===== src/rtl/tpm_spi_pkg.sv =====
// tpm_spi_pkg: shared constants, header field positions and FSM state type
// for the TPM SPI responder.
package tpm_spi_pkg;

    // Header byte 0 layout.
    localparam int HDR_RW_BIT  = 7;
    localparam int HDR_LEN_MSB = 6;
    localparam int HDR_BYTES   = 4;

    // Default register addresses.
    localparam logic [23:0] DEF_FIFO_ADDR = 24'hD40024;
    localparam logic [23:0] DEF_STS_ADDR  = 24'hD40018;

    // TPM_STS bit positions.
    localparam int STS_VALID_BIT      = 7;
    localparam int STS_CMD_READY_BIT  = 6;
    localparam int STS_DATA_AVAIL_BIT = 4;

    typedef enum logic [1:0] {
        IDLE = 2'd0,
        HDR  = 2'd1,
        DATA = 2'd2,
        DONE = 2'd3
    } tpm_state_e;

    // Status byte as seen by the host: valid, cmdReady when nothing is queued,
    // dataAvail when a response is waiting.
    function automatic logic [7:0] sts_byte(input logic empty);
        logic [7:0] v;
        v                     = 8'h00;
        v[STS_VALID_BIT]      = 1'b1;
        v[STS_CMD_READY_BIT]  = empty;
        v[STS_DATA_AVAIL_BIT] = ~empty;
        return v;
    endfunction

endpackage


===== src/rtl/tpm_resp_fifo.sv =====
// tpm_resp_fifo: circular byte buffer holding the response stream served to
// FIFO reads. Pushes into a full buffer are dropped; pops of an empty one are
// ignored.
module tpm_resp_fifo #(
    parameter int DEPTH = 32
) (
    input  logic                     clk,
    input  logic                     rst,
    input  logic                     i_wr,
    input  logic [7:0]               i_wdata,
    input  logic                     i_rd,
    output logic [7:0]               o_rdata,
    output logic [$clog2(DEPTH):0]   o_level,
    output logic                     o_full,
    output logic                     o_empty
);
    localparam int AW = $clog2(DEPTH);
    localparam logic [AW:0] FULL_LVL = (AW + 1)'(DEPTH);

    logic [7:0]    r_mem [DEPTH];
    logic [AW-1:0] r_wr_ptr;
    logic [AW-1:0] r_rd_ptr;
    logic [AW:0]   r_level;
    logic          w_push;
    logic          w_pop;

    assign o_full  = (r_level == FULL_LVL);
    assign o_empty = (r_level == '0);
    assign o_level = r_level;
    assign o_rdata = r_mem[r_rd_ptr];
    assign w_push  = i_wr && !o_full;
    assign w_pop   = i_rd && !o_empty;

    // Storage array; contents are don't-care after reset.
    always_ff @(posedge clk) begin
        if (w_push) begin
            r_mem[r_wr_ptr] <= i_wdata;
        end
    end

    // Pointers wrap naturally since DEPTH is a power of two.
    always_ff @(posedge clk) begin
        if (rst) begin
            r_wr_ptr <= '0;
            r_rd_ptr <= '0;
            r_level  <= '0;
        end else begin
            if (w_push) r_wr_ptr <= r_wr_ptr + 1'b1;
            if (w_pop)  r_rd_ptr <= r_rd_ptr + 1'b1;
            if (w_push && !w_pop)      r_level <= r_level + 1'b1;
            else if (w_pop && !w_push) r_level <= r_level - 1'b1;
        end
    end

endmodule


===== src/rtl/tpm_spi_responder.sv =====
// tpm_spi_responder: TPM-side SPI FIFO protocol responder running entirely in
// the sys_clk domain. Optional build macro TPM_STS_REG_EN adds a TPM_STS read
// path at STS_ADDR; without it STS_ADDR reads like any other register (0xFF).
//
// state | meaning
// IDLE  | SS inactive, counters cleared
// HDR   | shifting in the 4-byte header, MISO held at 0
// DATA  | transferring len data bytes
// DONE  | all bytes moved, MISO at 1, clocks ignored until SS deasserts
module tpm_spi_responder
    import tpm_spi_pkg::*;
#(
    parameter logic [23:0] FIFO_ADDR     = DEF_FIFO_ADDR,
    parameter logic [23:0] STS_ADDR      = DEF_STS_ADDR,
    parameter int          RESP_DEPTH    = 32,
    parameter bit          SS_ACTIVE_LOW = 1'b1
) (
    input  logic                          sys_clk,
    input  logic                          rst,
    input  logic                          ss_in,
    input  logic                          sclk_in,
    input  logic                          mosi_in,
    output logic                          miso_out,
    output logic [7:0]                    cmd_data,
    output logic                          cmd_valid,
    output logic                          cmd_frame_end,
    input  logic [7:0]                    resp_data,
    input  logic                          resp_wr,
    output logic                          resp_full,
    output logic [$clog2(RESP_DEPTH):0]   resp_level,
    output logic                          xfer_active,
    output logic                          err_underflow
);
`ifdef TPM_STS_REG_EN
    localparam bit STS_EN = 1'b1;
`else
    localparam bit STS_EN = 1'b0;
`endif
    localparam logic SS_IDLE = SS_ACTIVE_LOW;

    logic [1:0]  r_ss_s;
    logic [2:0]  r_sclk_s;
    logic [2:0]  r_mosi_s;
    logic        r_rise;
    logic        r_fall;
    tpm_state_e  r_state;
    logic [2:0]  r_bit_cnt;
    logic [1:0]  r_byte_cnt;
    logic [6:0]  r_shift_in;
    logic [7:0]  r_tx_sh;
    logic [15:0] r_addr_hi;
    logic [6:0]  r_len_m1;
    logic [7:0]  r_remain;
    logic        r_is_read;
    logic        r_is_fifo;
    logic        r_is_sts;
    logic        r_wr_frame;
    logic        r_miso;
    logic [7:0]  r_cmd_data;
    logic        r_cmd_valid;
    logic        r_frame_end;
    logic        r_err;

    logic        w_ss_act;
    logic [7:0]  w_byte;
    logic [23:0] w_addr;
    logic        w_load;
    logic        w_pop;
    logic        w_empty;
    logic [7:0]  w_head;
    logic [7:0]  w_tx_byte;

    // Two-flop synchronizers plus registered sclk edge pulses; MOSI gets one
    // extra stage so it lines up with the edge pulse.
    always_ff @(posedge sys_clk) begin
        if (rst) begin
            r_ss_s   <= {2{SS_IDLE}};
            r_sclk_s <= 3'b000;
            r_mosi_s <= 3'b000;
            r_rise   <= 1'b0;
            r_fall   <= 1'b0;
        end else begin
            r_ss_s   <= {r_ss_s[0], ss_in};
            r_sclk_s <= {r_sclk_s[1:0], sclk_in};
            r_mosi_s <= {r_mosi_s[1:0], mosi_in};
            r_rise   <= r_sclk_s[1] & ~r_sclk_s[2];
            r_fall   <= ~r_sclk_s[1] & r_sclk_s[2];
        end
    end

    assign w_ss_act = SS_ACTIVE_LOW ? ~r_ss_s[1] : r_ss_s[1];
    assign w_byte   = {r_shift_in, r_mosi_s[2]};
    assign w_addr   = {r_addr_hi, w_byte};

    // A new transmit byte is needed on the falling edge at every byte boundary
    // of a read while bytes remain.
    assign w_load = w_ss_act && (r_state == DATA) && r_fall && r_is_read &&
                    (r_bit_cnt == 3'd0) && (r_remain != 8'd0);
    assign w_pop  = w_load && r_is_fifo && !w_empty;

    // Select the byte a read returns from the decoded target register.
    always_comb begin
        w_tx_byte = 8'hFF;
        if (r_is_fifo) begin
            w_tx_byte = w_empty ? 8'hFF : w_head;
        end else if (STS_EN && r_is_sts) begin
            w_tx_byte = sts_byte(w_empty);
        end
    end

    // Protocol FSM: header decode, write delivery and read shifting.
    always_ff @(posedge sys_clk) begin
        if (rst) begin
            r_state     <= IDLE;
            r_bit_cnt   <= 3'd0;
            r_byte_cnt  <= 2'd0;
            r_shift_in  <= 7'd0;
            r_tx_sh     <= 8'd0;
            r_addr_hi   <= 16'd0;
            r_len_m1    <= 7'd0;
            r_remain    <= 8'd0;
            r_is_read   <= 1'b0;
            r_is_fifo   <= 1'b0;
            r_is_sts    <= 1'b0;
            r_wr_frame  <= 1'b0;
            r_miso      <= 1'b0;
            r_cmd_data  <= 8'd0;
            r_cmd_valid <= 1'b0;
            r_frame_end <= 1'b0;
            r_err       <= 1'b0;
        end else begin
            r_cmd_valid <= 1'b0;
            r_frame_end <= 1'b0;
            if (!w_ss_act) begin
                r_state    <= IDLE;
                r_miso     <= 1'b0;
                r_wr_frame <= 1'b0;
                if (r_wr_frame) r_frame_end <= 1'b1;
            end else begin
                case (r_state)
                    IDLE: begin
                        r_state    <= HDR;
                        r_bit_cnt  <= 3'd0;
                        r_byte_cnt <= 2'd0;
                        r_shift_in <= 7'd0;
                        r_tx_sh    <= 8'd0;
                        r_miso     <= 1'b0;
                        r_is_fifo  <= 1'b0;
                        r_is_sts   <= 1'b0;
                    end
                    HDR: begin
                        if (r_rise) begin
                            r_shift_in <= w_byte[6:0];
                            r_bit_cnt  <= r_bit_cnt + 3'd1;
                            if (r_bit_cnt == 3'd7) begin
                                r_byte_cnt <= r_byte_cnt + 2'd1;
                                if (r_byte_cnt == 2'd0) begin
                                    r_is_read <= w_byte[HDR_RW_BIT];
                                    r_len_m1  <= w_byte[HDR_LEN_MSB:0];
                                end else if (r_byte_cnt == 2'(HDR_BYTES - 1)) begin
                                    r_state    <= DATA;
                                    r_remain   <= {1'b0, r_len_m1} + 8'd1;
                                    r_is_fifo  <= (w_addr == FIFO_ADDR);
                                    r_is_sts   <= (w_addr == STS_ADDR);
                                    r_wr_frame <= !r_is_read && (w_addr == FIFO_ADDR);
                                end else begin
                                    r_addr_hi <= {r_addr_hi[7:0], w_byte};
                                end
                            end
                        end
                    end
                    DATA: begin
                        if (r_rise) begin
                            r_shift_in <= w_byte[6:0];
                            r_bit_cnt  <= r_bit_cnt + 3'd1;
                            if (r_bit_cnt == 3'd7) begin
                                if (!r_is_read && r_is_fifo) begin
                                    r_cmd_data  <= w_byte;
                                    r_cmd_valid <= 1'b1;
                                end
                                r_remain <= r_remain - 8'd1;
                                if (r_remain == 8'd1) begin
                                    r_state <= DONE;
                                    r_miso  <= 1'b1;
                                end
                            end
                        end else if (r_fall) begin
                            if (w_load) begin
                                r_tx_sh <= w_tx_byte;
                                r_miso  <= w_tx_byte[7];
                                if (r_is_fifo && w_empty) r_err <= 1'b1;
                            end else begin
                                r_tx_sh <= {r_tx_sh[6:0], 1'b0};
                                r_miso  <= r_tx_sh[6];
                            end
                        end
                    end
                    DONE: begin
                        r_miso <= 1'b1;
                    end
                    default: r_state <= IDLE;
                endcase
            end
        end
    end

    tpm_resp_fifo #(
        .DEPTH (RESP_DEPTH)
    ) u_resp_fifo (
        .clk     (sys_clk),
        .rst     (rst),
        .i_wr    (resp_wr),
        .i_wdata (resp_data),
        .i_rd    (w_pop),
        .o_rdata (w_head),
        .o_level (resp_level),
        .o_full  (resp_full),
        .o_empty (w_empty)
    );

    assign miso_out      = r_miso;
    assign cmd_data      = r_cmd_data;
    assign cmd_valid     = r_cmd_valid;
    assign cmd_frame_end = r_frame_end;
    assign xfer_active   = w_ss_act;
    assign err_underflow = r_err;

endmodule


===== config.mk =====
export PLATFORM = ihp-sg13g2
export DESIGN_NAME = tpm_spi_responder
export DESIGN_NICKNAME = d
export VERILOG_FILES = /design/src/rtl/tpm_spi_pkg.sv /design/src/rtl/tpm_resp_fifo.sv /design/src/rtl/tpm_spi_responder.sv
export SDC_FILE = /design/constraint.sdc
export NUM_CORES = 1
export LEC_CHECK = 0
export BUFFER_PORTS_ARGS = -buffer_cell sg13g2_buf_2
export CORE_MARGIN = 24
export CORE_UTILIZATION = 40
export DETAILED_ROUTE_END_ITERATION = 6
export GPL_TIMING_DRIVEN = 0
export PLACE_DENSITY = 0.53
export SETUP_SLACK_MARGIN = 0.2
export SLEW_MARGIN = 20
export SYNTH_ARGS = -nofsm -noshare
export SYNTH_HDL_FRONTEND = slang
export SYNTH_SLANG_ARGS = --single-unit

===== constraint.sdc =====
create_clock -name sys_clk -period 1.7 [get_ports sys_clk]
set_input_delay 0.34 -clock sys_clk [delete_from_list [all_inputs] [get_ports sys_clk]]
set_output_delay 0.34 -clock sys_clk [all_outputs]
set_load 0.02 [all_outputs]

==> results of run 1 <==
## layer usage
metal   wire length (um)  GRT usage
Metal4              1070    0.00115
Metal3             31600      0.140
Metal2             33200      0.184
Metal5                17          0
## worst min-delay path by stage
| stage | cells past startpoint | from | endpoint | slack [ps] |
|---|---|---|---|---|
| 3_5_place_dp | 1 | r_mosi_s[1]$_SDFF_PP0_ | r_mosi_s[2]$_SDFF_PP0_ | 250 |
| 6_report | 2 | mosi_in | r_mosi_s[0]$_SDFF_PP0_ | 160 |
| 5_1_grt | 2 | mosi_in | r_mosi_s[0]$_SDFF_PP0_ | 110 |
| 3_3_place_gp | 1 | r_mosi_s[1]$_SDFF_PP0_ | r_mosi_s[2]$_SDFF_PP0_ | 250 |
| 2_1_floorplan | 1 | r_sclk_s[1]$_SDFF_PP0_ | r_fall$_SDFF_PP0_ | 230 |
| 4_1_cts | 2 | sclk_in | r_sclk_s[0]$_SDFF_PP0_ | 120 |
## power breakdown
part,switching (mW),internal [mW]
combinational,0.412,0.411
sequential,0.108,11.7
clock,2.49,4.55
total,3.01,16.7
## final cells by class
type / count / area share
Buffer: 144 / 0.0473
Clock buffer: 58 / 0.0640
Inverter: 26 / 0.00396
Multi-Input combinational cell: 857 / 0.321
Sequential cell: 354 / 0.456
Tie cell: 354 / 0.0676
Timing Repair Buffer: 129 / 0.0398
## synth_stat cells (18+ instances only)
cell type,count,area (um^2)
dfrbpq_1,354,17300
mux2_1,280,5080
nand2_1,114,827
buf_1,112,813
nor2_1,74,537
a21oi_1,64,581
mux4_1,59,2250
o21ai_1,44,399
nor2b_1,36,327
nand2b_1,28,254
buf_2,27,245
inv_1,25,136
a22oi_1,23,250
nand3_1,23,209
nor4_1,18,196
## cells by family (layout without fill, tap and decap cells)
group	count (synthesis)	count (layout)	synth area share
buf+inv	170	357	0.0423
mux	339	339	0.239
flops	354	354	0.566
xor+xnor	15	15	0.00711
simple gates	365	365	0.102
compound gates	138	138	0.0432
other cells	1	354	0.000237
## worst max-delay path: cells and delay by family (launching register included)
kind | cells | cell delay (ps)
AO/OA/AOI/OAI | 3 | 340
buffers and inverters | 3 | 280
flip-flops | 1 | 180
multiplexers | 2 | 470
AND/OR/NAND/NOR | 1 | 100
## registers in the layout, indices dropped and copies added (netlist names), 5 cells and up, named ones only
signal / count
cmd_data: 8
r_addr_hi: 16
r_len_m1: 7
r_remain: 8
r_shift_in: 7
r_tx_sh: 7
u_resp_fifo.o_level: 6
u_resp_fifo.r_mem: 256
u_resp_fifo.r_rd_ptr: 5
u_resp_fifo.r_wr_ptr: 5
## metrics by stage
| stage | setup TNS [ps] | cells | cell area (um^2) | setup WS, ps |
|---|---|---|---|---|
| global route | 0 | 1922 | 38000 | 133 |
| floorplan | 0 | 1735 | 33200 | 240 |
| global placement | -7790 | 1759 | 33400 | -352 |
| finish | 0 | 1922 | 38000 | 226 |
| detailed placement | -22680 | 1830 | 33900 | -744 |
| CTS | 0 | 1907 | 37500 | 98.9 |
## repair_timing
action / 4_1_cts / 5_1_grt
setup buffers: 19 / 15
endpoints found under the setup margin: 296 / 281
hold endpoints to repair: 0 / 0
resized for setup: 181 / 74
pin swaps: 17 / 18
==> metrics.md, run 1 <==
| Metric | Value |
|---|---|
| Most frequent cells in the layout | `tiehi (354), dfrbpq_1 (347), mux2_1 (280)` |
| Skew final | `roughly 15 ps` |
| Num CTS Buffers | `54` |
| Crit-path max FO | `8` |
| CP cell instances | `buf_8, buf_8, buf_16, mux4_1, mux4_1, nor2b_1, a21oi_2, a21oi_1, a21o_1` |
| R2r endpoint | `r_tx_sh[5]$_SDFFE_PP0P_` |
| Clock Pin Slew Worst Setup and Hold Paths | `~30 ps` |
| Detail Placement HPWL | `roughly 48000 um` |
| Worst Setup Start Kind | `flip-flop` |
| Max-Slew Margin vs Limit | `0.860` |
| Crit path DAT | `1710 ps` |
| Root Driver | `buf_8` |
| Starting Density | `0.407` |
| P&R area growth vs syn | `24.1%` |
| Layout cell share with drive strength beyond 1 | `0.127` |
| Final count of hold timing violations | `0` |
| Vias | `11300` |
| Commonest non-fill, non-tap cell in the layout | `tiehi` |
| Die height | `roughly 320 um` |
| Die W | `around 320 um` |
| Mapped Area | `approximately 0.031 mm^2` |
| HP Class | `primary input to flip-flop` |
| Distinct cells, synth | `38` |
| Slew Limit Fails | `0` |
| Tmin final | `around 1500 ps` |
| Yosys reg bits | `354` |
| Vias per cell | `5.90` |
| FF-to-FF setup slack | `230 ps` |
| Fmax | `about 680 MHz` |
| Max-fanout violation count | `0` |
| Ys Warns | `1` |
| IO buf count | `24` |
| Critical Path RT | `between 1500 and 2000 ps` |
| Peak VDD IR | `0.00748 V` |
| Register area | `between 0.015 and 0.02 mm^2` |
| Multi-input logic area | `0.0122 mm^2` |
| Final Cycle Share | `0.867` |
| 1st-pass router iterations | `5` |
| First-pass GRT wire length | `around 95000 um` |
| Fin nets | `1934` |
| Mapped Cells | `roughly 1400` |
| I/O Pins | `34` |
| DR iter-0 viols | `~540` |
| Least-Margin Pin Slew | `about 350 ps` |
| Hold-fix buffers at CTS | `0` |
| Total GRT Usage | `0.0802` |
| CP endpoint kind | `flip-flop` |
| Final ANT Viol Nets | `0` |
| # clock sinks | `354` |
| CP max stage cell | `mux4_1` |
| Gr ovfl total | `0` |
| Ys flop type | `dfrbpq_1` |
| H-tree level count | `3` |
| Syn avg cell area | `roughly 22 um^2` |
| Worst-Skew Late Latency | `between 300 and 400 ps` |
| Unrepaired setup endpoints after global routing | `yes` |
| Largest net degree at the start of global routing | `9` |
| Critical path's largest stage delay | `240 ps` |
| Pwr Total | `between 15 and 20 mW` |
| Cell Pwr Density | `just over 500 mW/mm^2` |
| GP Congestion | `just under 0.5` |
| Drt total wl | `65900 um` |
| Max cap viols | `0` |
| Fillers | `just over 4000` |
| N_diodes | `0` |
| WS Path Type | `flip-flop to flip-flop` |
| Taps Inserted | `0` |
| Leakage | `roughly 2600 nW` |
| Final core utilization | `0.505` |
| Die area | `between 0.1 and 0.15 mm^2` |
| Hold slack final | `approximately 160 ps` |
| Initial antenna violation count | `0` |
| R2R depth | `9` |
| WL/cell | `34.3 um` |
| Fraction of the yosys area taken by sequential cells | `0.566` |
| TritonCTS clock tree | `built` |
| Remaining DRCs | `0` |
| Rows | `72` |
| Final setup violation count | `0` |
| Crit path to | `r_tx_sh[5]$_SDFFE_PP0P_` |
| Status | `finished clean` |
| Clock tree buffer depth | `3` |
| Core area | `approximately 0.075 mm^2` |
| Vias in the first global route | `between 10000 and 15000` |
Power figures use the tool's default switching activity.
==> run 2, diff against run 1 <==
ABC_AREA = 1   (was unset)
==> metrics.md, run 2 <==
| Metric | Value |
|---|---|
| Status | `finished clean (unchanged)` |
| Rows | `73 (was 72)` |
| GP Congestion | `0.487 (was 0.482)` |
| Final count of hold timing violations | `0 (unchanged)` |
| Detail Placement HPWL | `70200 um (was 48200 um)` |
| Max cap viols | `0 (unchanged)` |
| H-tree level count | `3 (unchanged)` |
| WL/cell | `34.3 um (about the same)` |
| Vias in the first global route | `15700 (was 12100)` |
| Cell Pwr Density | `491 mW/mm^2 (was 518 mW/mm^2)` |
| Crit path DAT | `1830 ps (was 1710 ps)` |
| Post-Place Cell Area | `0.0351 mm^2 (was 0.0339 mm^2)` |
| Final ANT Viol Nets | `0 (unchanged)` |
| N_diodes | `0 (unchanged)` |
| Drt total wl | `93100 um (was 65900 um)` |
| Starting Density | `0.406 (was 0.407)` |
| Skew final | `8.16 ps (was 14.6 ps)` |
| Max-fanout violation count | `0 (unchanged)` |
| Unrepaired setup endpoints after global routing | `yes (unchanged)` |
| WS Path Type | `flip-flop to flip-flop (unchanged)` |
| Num CTS Buffers | `54 (unchanged)` |
| Vias per cell | `5.97 (was 5.90)` |
| Max FFs per register | `256 (unchanged)` |
| Synth area leader | `dfrbpq_1 (unchanged)` |
| Die height | `328 um (was 325 um)` |
| Root Driver | `buf_16 (was buf_8)` |
| TritonCTS clock tree | `built (unchanged)` |
| Mapped Cells | `2001 (was 1382)` |
| Final Cycle Share | `0.979 (was 0.867)` |
| Synth cell count leaders | `dfrbpq_1 (354), o21ai_1 (349), nand2_1 (319), nand3_1 (178), nand2b_1 (177) (was dfrbpq_1 (354), mux2_1 (280), nand2_1 (114), buf_1 (112), nor2_1 (74))` |
| Ys flop type | `dfrbpq_1 (unchanged)` |
| Worst-Skew Late Latency | `290 ps (was 350 ps)` |
| Hold slack final | `210 ps (was 157 ps)` |
| Die W | `328 um (was 325 um)` |
| Total GRT Usage | `0.111 (was 0.0802)` |
| Remaining DRCs | `0 (unchanged)` |
| Critical Path RT | `1860 ps (was 1930 ps)` |
| P&R area growth vs syn | `32.4% (was 24.1%)` |
| Initial antenna violation count | `0 (unchanged)` |
| Die area | `0.107 mm^2 (was 0.105 mm^2)` |
| Design area | `0.0414 mm^2 (was 0.0380 mm^2)` |
| Mapped Area | `0.0313 mm^2 (was 0.0306 mm^2)` |
| First-pass GRT wire length | `130000 um (was 95500 um)` |
| Yosys reg bits | `354 (unchanged)` |
| Top Registers | `u_resp_fifo.r_mem: 256 flops, r_addr_hi: 16 flops (unchanged)` |
| I/O Pins | `34 (unchanged)` |
| Final setup violation count | `0 (unchanged)` |
| Gr ovfl total | `0 (unchanged)` |
| Fmax | `601 MHz (was 678 MHz)` |
| CP endpoint kind | `flip-flop (unchanged)` |
| Hold-fix buffers at CTS | `0 (unchanged)` |
| Metal4 WL post-DR | `4830 um (was 1070 um)` |
| Ys Warns | `1 (unchanged)` |
| Taps Inserted | `0 (unchanged)` |
| Vias | `16200 (was 11300)` |
| Final core utilization | `0.537 (was 0.505)` |
| 1st-pass router iterations | `4 (was 5)` |
| Fin nets | `2725 (was 1934)` |
| Tmin final | `1660 ps (was 1470 ps)` |
| Clock Pin Slew Worst Setup and Hold Paths | `30 ps (about the same)` |
| HP Class | `primary input to flip-flop (unchanged)` |
| Commonest non-fill, non-tap cell in the layout | `tiehi (unchanged)` |
| Leakage | `2480 nW (was 2590 nW)` |
| Core area | `0.0771 mm^2 (was 0.0752 mm^2)` |
| Peak VDD IR | `0.0115 V (was 0.00748 V)` |
| Synth area leaders | `dfrbpq_1 (55%), o21ai_1 (10%), nand2_1 (7.4%), nand3_1 (5.2%), nand2b_1 (5.1%) (was dfrbpq_1 (57%), mux2_1 (17%), mux4_1 (7.3%), nand2_1 (2.7%), buf_1 (2.7%))` |
| Metal2 Routed Length | `42900 um (was 33200 um)` |
| Slew Limit Fails | `0 (unchanged)` |
| Most frequent cells in the layout | `tiehi (354), o21ai_1 (349), dfrbpq_1 (341) (was tiehi (354), dfrbpq_1 (347), mux2_1 (280))` |
| Largest net degree at the start of global routing | `9 (unchanged)` |
| Max-Slew Margin vs Limit | `0.853 (was 0.860)` |
| Crit-path max FO | `8 (unchanged)` |
| # clock sinks | `354 (unchanged)` |
| Least-Margin Pin Slew | `369 ps (was 351 ps)` |
| Syn avg cell area | `15.6 um^2 (was 22.2 um^2)` |
| Layout cell share with drive strength beyond 1 | `0.151 (was 0.127)` |
| Distinct cells, synth | `31 (was 38)` |
| Clock tree buffer depth | `3 (unchanged)` |
| Biggest register | `u_resp_fifo.r_mem (unchanged)` |
| DR iter-0 viols | `1142 (was 541)` |
| Top cell type's share of synthesized area | `0.555 (was 0.566)` |
| Worst Setup Start Kind | `flip-flop (unchanged)` |
| IO buf count | `32 (was 24)` |
| Count leader, synth | `dfrbpq_1 (unchanged)` |
| Wire length on Metal3 | `44900 um (was 31600 um)` |
| Fraction of the yosys area taken by sequential cells | `0.555 (was 0.566)` |
[run 2: final timing paths]
path                               start                 endpoint  slack (ps)  cells after the start
setup / recovery               flip-flop  r_tx_sh[0]$_SDFFE_PP0P_          40                     11
setup reg to reg               flip-flop  r_tx_sh[0]$_SDFFE_PP0P_          40                     11
hold / removal                   mosi_in   r_mosi_s[0]$_SDFF_PP0_         210                      2
hold reg to reg   r_sclk_s[2]$_SDFF_PP0_        r_rise$_SDFF_PP0_         250                      1
[run 2: cell families after synthesis]
group | count (synthesis) | share of synthesized area
simple gates | 841 | 0.226
other cells | 1 | 0.000232
xor+xnor | 7 | 0.00325
buf+inv | 283 | 0.0624
mux | 6 | 0.00348
compound gates | 509 | 0.149
flops | 354 | 0.555
[run 2: cell type report]
cell class / count / area [um^2]
fillers: 4342 / 35700
flip-flops and latches: 354 / 17400
multi-input cells: 1363 / 12300
repair buffers: 301 / 3830
clock buffers: 58 / 2630
tie cells: 354 / 2570
plain buffers: 149 / 1930
inverters: 134 / 791
[run 2: critical path, cell delays in order (launching register included)]
cell and delay (ps):
dfrbpq_2 210, buf_8 100, buf_1 230, buf_8 170, mux2_1 190, a22oi_1 160, nand2_1 80, nand3_1 50
a21o_1 150, nand3_1 100, nand2_1 50, a21oi_1 60
[run 2: power breakdown]
group          internal (mW)  switching (mW)  total [mW]
logic                  0.316           0.600       0.916
registers               11.7           0.107        11.8
clock network           4.96            2.64        7.60
total                   17.0            3.35        20.3
[run 2: metal layers]
layer   part of all wire  GRT usage
Metal3              0.48      0.196
Metal4             0.052    0.00566
Metal5            0.0048   0.000893
Metal2              0.46      0.246
[run 2: metrics by stage]
step | TNS, ps | power, mW | instances | setup slack (ps)
floorplan | 0 | 12.4 | 2354 | 301
global placement | -6720 | 12.6 | 2386 | -506
detailed placement | -42210 | 12.7 | 2515 | -991
CTS | 0 | 20.3 | 2636 | 47.1
global route | -296 | 20.7 | 2713 | -79.8
finish | 0 | 20.3 | 2713 | 36.3
[run 2: what timing repair did]
item | CTS | global route
endpoints found under the setup margin | 283 | 244
setup buffers | 63 | 77
resized for setup | 305 | 120
pin swaps | 76 | 69
hold endpoints to repair | 0 | 0
cloned | 0 | 0
==> run 3, diff against run 2 <==
PLACE_DENSITY = unset   (was 0.53)
==> metrics.md, run 3 (synthesis gave the netlist of run 2 again) <==
| Metric | Value |
|---|---|
| Status | `finished, violations left (was finished clean)` |
| Failing checks | `setup timing` |
| Leakage | `2480 nW (about the same)` |
| CP endpoint kind | `flip-flop (unchanged)` |
| Post-Place Cell Area | `0.0351 mm^2 (about the same)` |
| Initial antenna violation count | `0 (unchanged)` |
| Core area | `0.0771 mm^2 (unchanged)` |
| Gr ovfl total | `0 (unchanged)` |
| Max-Slew Margin vs Limit | `0.784 (was 0.853)` |
| Vias per cell | `6.22 (was 5.97)` |
| # clock sinks | `354 (unchanged)` |
| HP Class | `primary input to flip-flop (unchanged)` |
| Slew Limit Fails | `0 (unchanged)` |
| WL/cell | `33.5 um (was 34.3 um)` |
| Vias | `17000 (was 16200)` |
| TritonCTS clock tree | `built (unchanged)` |
| N_diodes | `0 (unchanged)` |
| 1st-pass router iterations | `5 (was 4)` |
| CP bufs+invs | `12 (was 3)` |
| Final count of hold timing violations | `0 (unchanged)` |
| Crit path DAT | `1900 ps (was 1830 ps)` |
| Detail Placement HPWL | `64800 um (was 70200 um)` |
| Drt total wl | `91600 um (was 93100 um)` |
| R2R depth | `19 (was 11)` |
| P&R area growth vs syn | `34.6% (was 32.4%)` |
| Design area | `0.0421 mm^2 (was 0.0414 mm^2)` |
| Worst Setup Start Kind | `flip-flop (unchanged)` |
| Fin nets | `2741 (was 2725)` |
| Total GRT Usage | `0.106 (was 0.111)` |
| Tmin final | `1750 ps (was 1660 ps)` |
| TNS Setup | `-53.4 ps (was 0 ps)` |
| Most used cell along the critical path | `buf_1` |
| Biggest register | `u_resp_fifo.r_mem (unchanged)` |
| Unrepaired setup endpoints after global routing | `yes (unchanged)` |
| Starting Density | `0.406 (unchanged)` |
| Max cap viols | `0 (unchanged)` |
| Fillers | `4141 (was 4342)` |
| Final Cycle Share | `1.03 (was 0.979)` |
| Rows | `73 (unchanged)` |
| Root Driver | `buf_16 (unchanged)` |
| Most frequent cells in the layout | `tiehi (354), o21ai_1 (349), dfrbpq_1 (340) (was tiehi (354), o21ai_1 (349), dfrbpq_1 (341))` |
| Fmax | `570 MHz (was 601 MHz)` |
| Critical path's largest stage delay | `190 ps (was 230 ps)` |
| Vias in the first global route | `16100 (was 15700)` |
| Worst-Skew Late Latency | `280 ps (was 290 ps)` |
| Clock Pin Slew Worst Setup and Hold Paths | `20 ps (was 30 ps)` |
| Top Registers | `u_resp_fifo.r_mem: 256 flops, r_addr_hi: 16 flops (unchanged)` |
| Die area | `0.107 mm^2 (unchanged)` |
| I/O Pins | `34 (unchanged)` |
| Crit-path max FO | `2 (was 8)` |
| Largest net degree at the start of global routing | `11 (was 9)` |
| Multi-input logic area | `0.0124 mm^2 (was 0.0123 mm^2)` |
| DR iter-0 viols | `1583 (was 1142)` |
| H-tree level count | `3 (unchanged)` |
| First-pass GRT wire length | `127000 um (was 130000 um)` |
| Max FFs per register | `256 (unchanged)` |
| Skew final | `7.93 ps (was 8.16 ps)` |
| Cell Pwr Density | `482 mW/mm^2 (was 491 mW/mm^2)` |
| WS Path Type | `flip-flop to flip-flop (unchanged)` |
| Register area | `0.0174 mm^2 (about the same)` |
| Die height | `328 um (unchanged)` |
| WHS Path Cells | `2 (unchanged)` |
| Levels on crit path | `19 (was 11)` |
| Max-fanout violation count | `0 (unchanged)` |
| IO buf count | `32 (unchanged)` |
| Die W | `328 um (unchanged)` |
| CP cell instances | `nor2_2, nand3_1, nor2_2, buf_1, buf_1, buf_1, buf_1, buf_1, buf_1, buf_1, buf_1, buf_1, buf_1, buf_1, buf_1, nor2_1, o21ai_1, nand3b_1, a21oi_1 (was buf_8, buf_1, buf_8, mux2_1, a22oi_1, nand2_1, nand3_1, a21o_1, nand3_1, nand2_1, a21oi_1)` |
| Taps Inserted | `0 (unchanged)` |
| Final ANT Viol Nets | `0 (unchanged)` |
| Final setup violation count | `1 (was 0)` |
| Family with the most delay on the worst path | `buffers and inverters (unchanged)` |
| Least-Margin Pin Slew | `542 ps (was 369 ps)` |
| Layout cell share with drive strength beyond 1 | `0.160 (was 0.151)` |
| Peak VDD IR | `0.0559 V (was 0.0115 V)` |
| CP max stage cell | `dfrbpq_2 (was buf_1)` |
| GP Congestion | `0.511 (was 0.487)` |
| Commonest non-fill, non-tap cell in the layout | `tiehi (unchanged)` |
| Worst Setup Slack, final | `-53.4 ps (was 36.3 ps)` |
| Num CTS Buffers | `54 (unchanged)` |
| Remaining DRCs | `0 (unchanged)` |
| Critical Path RT | `1850 ps (was 1860 ps)` |
| Clock tree buffer depth | `3 (unchanged)` |
==> run 3: through the flow <==
step	utilization	total power [mW]	hold WS, ps	instances	setup slack, ps
5_1_grt	0.546	20.7	163	2729	-129
2_1_floorplan	-	12.4	233	2354	301
6_report	0.546	20.3	209	2729	-53.4
3_5_place_dp	0.455	12.7	247	2514	-758
3_3_place_gp	0.443	12.6	242	2386	-300
4_1_cts	0.530	20.2	164	2673	120
==> run 3: worst register-to-register path: cells and delay by family (launching register included) <==
kind	cells	stage delay (ps)
DFF	1	190
and+or+nand+nor	5	430
AOI/OAI and AO/OA	2	140
buffers and inverters	12	860
==> run 3: power breakdown <==
group | total [mW] | switching (mW) | internal (mW)
Sequential | 11.8 | 0.118 | 11.7
Clock | 7.56 | 2.60 | 4.96
Combinational | 0.931 | 0.612 | 0.318
Total | 20.3 | 3.33 | 17.0
==> run 3: final timing paths <==
kind,slack [ps],end,startpoint
setup reg to reg,-50,r_remain[7]$_SDFFE_PP0P_,r_remain[5]$_SDFFE_PP0P_
setup / recovery,-50,r_remain[7]$_SDFFE_PP0P_,r_remain[5]$_SDFFE_PP0P_
hold / removal,210,r_mosi_s[0]$_SDFF_PP0_,mosi_in
hold reg to reg,250,r_rise$_SDFF_PP0_,r_sclk_s[2]$_SDFF_PP0_
==> run 3: final cells by class <==
type | count | area share
tie | 354 | 0.0611
inverter | 134 | 0.0189
sequential | 354 | 0.413
clock buffer | 58 | 0.0625
timing repair buffer | 317 | 0.0998
multi-input combinational | 1363 | 0.294
buffer | 149 | 0.0508
==> run 3: per-layer routing <==
metal | wire length [um] | global-route usage | vias up
Metal5 | 833 | 0.00306 | -
Metal4 | 8720 | 0.0120 | 77
Metal3 | 40100 | 0.172 | 1012
Metal2 | 41900 | 0.245 | 7851
Metal1 | - | - | 8042
==> run 3: timing repair <==
action / CTS / global route
pin swaps: 101 / 80
hold buffers: 0 / 0
setup buffers: 101 / 55
endpoints found under the setup margin: 270 / 281
gates resized for setup: 359 / 123
cloned: 0 / 0
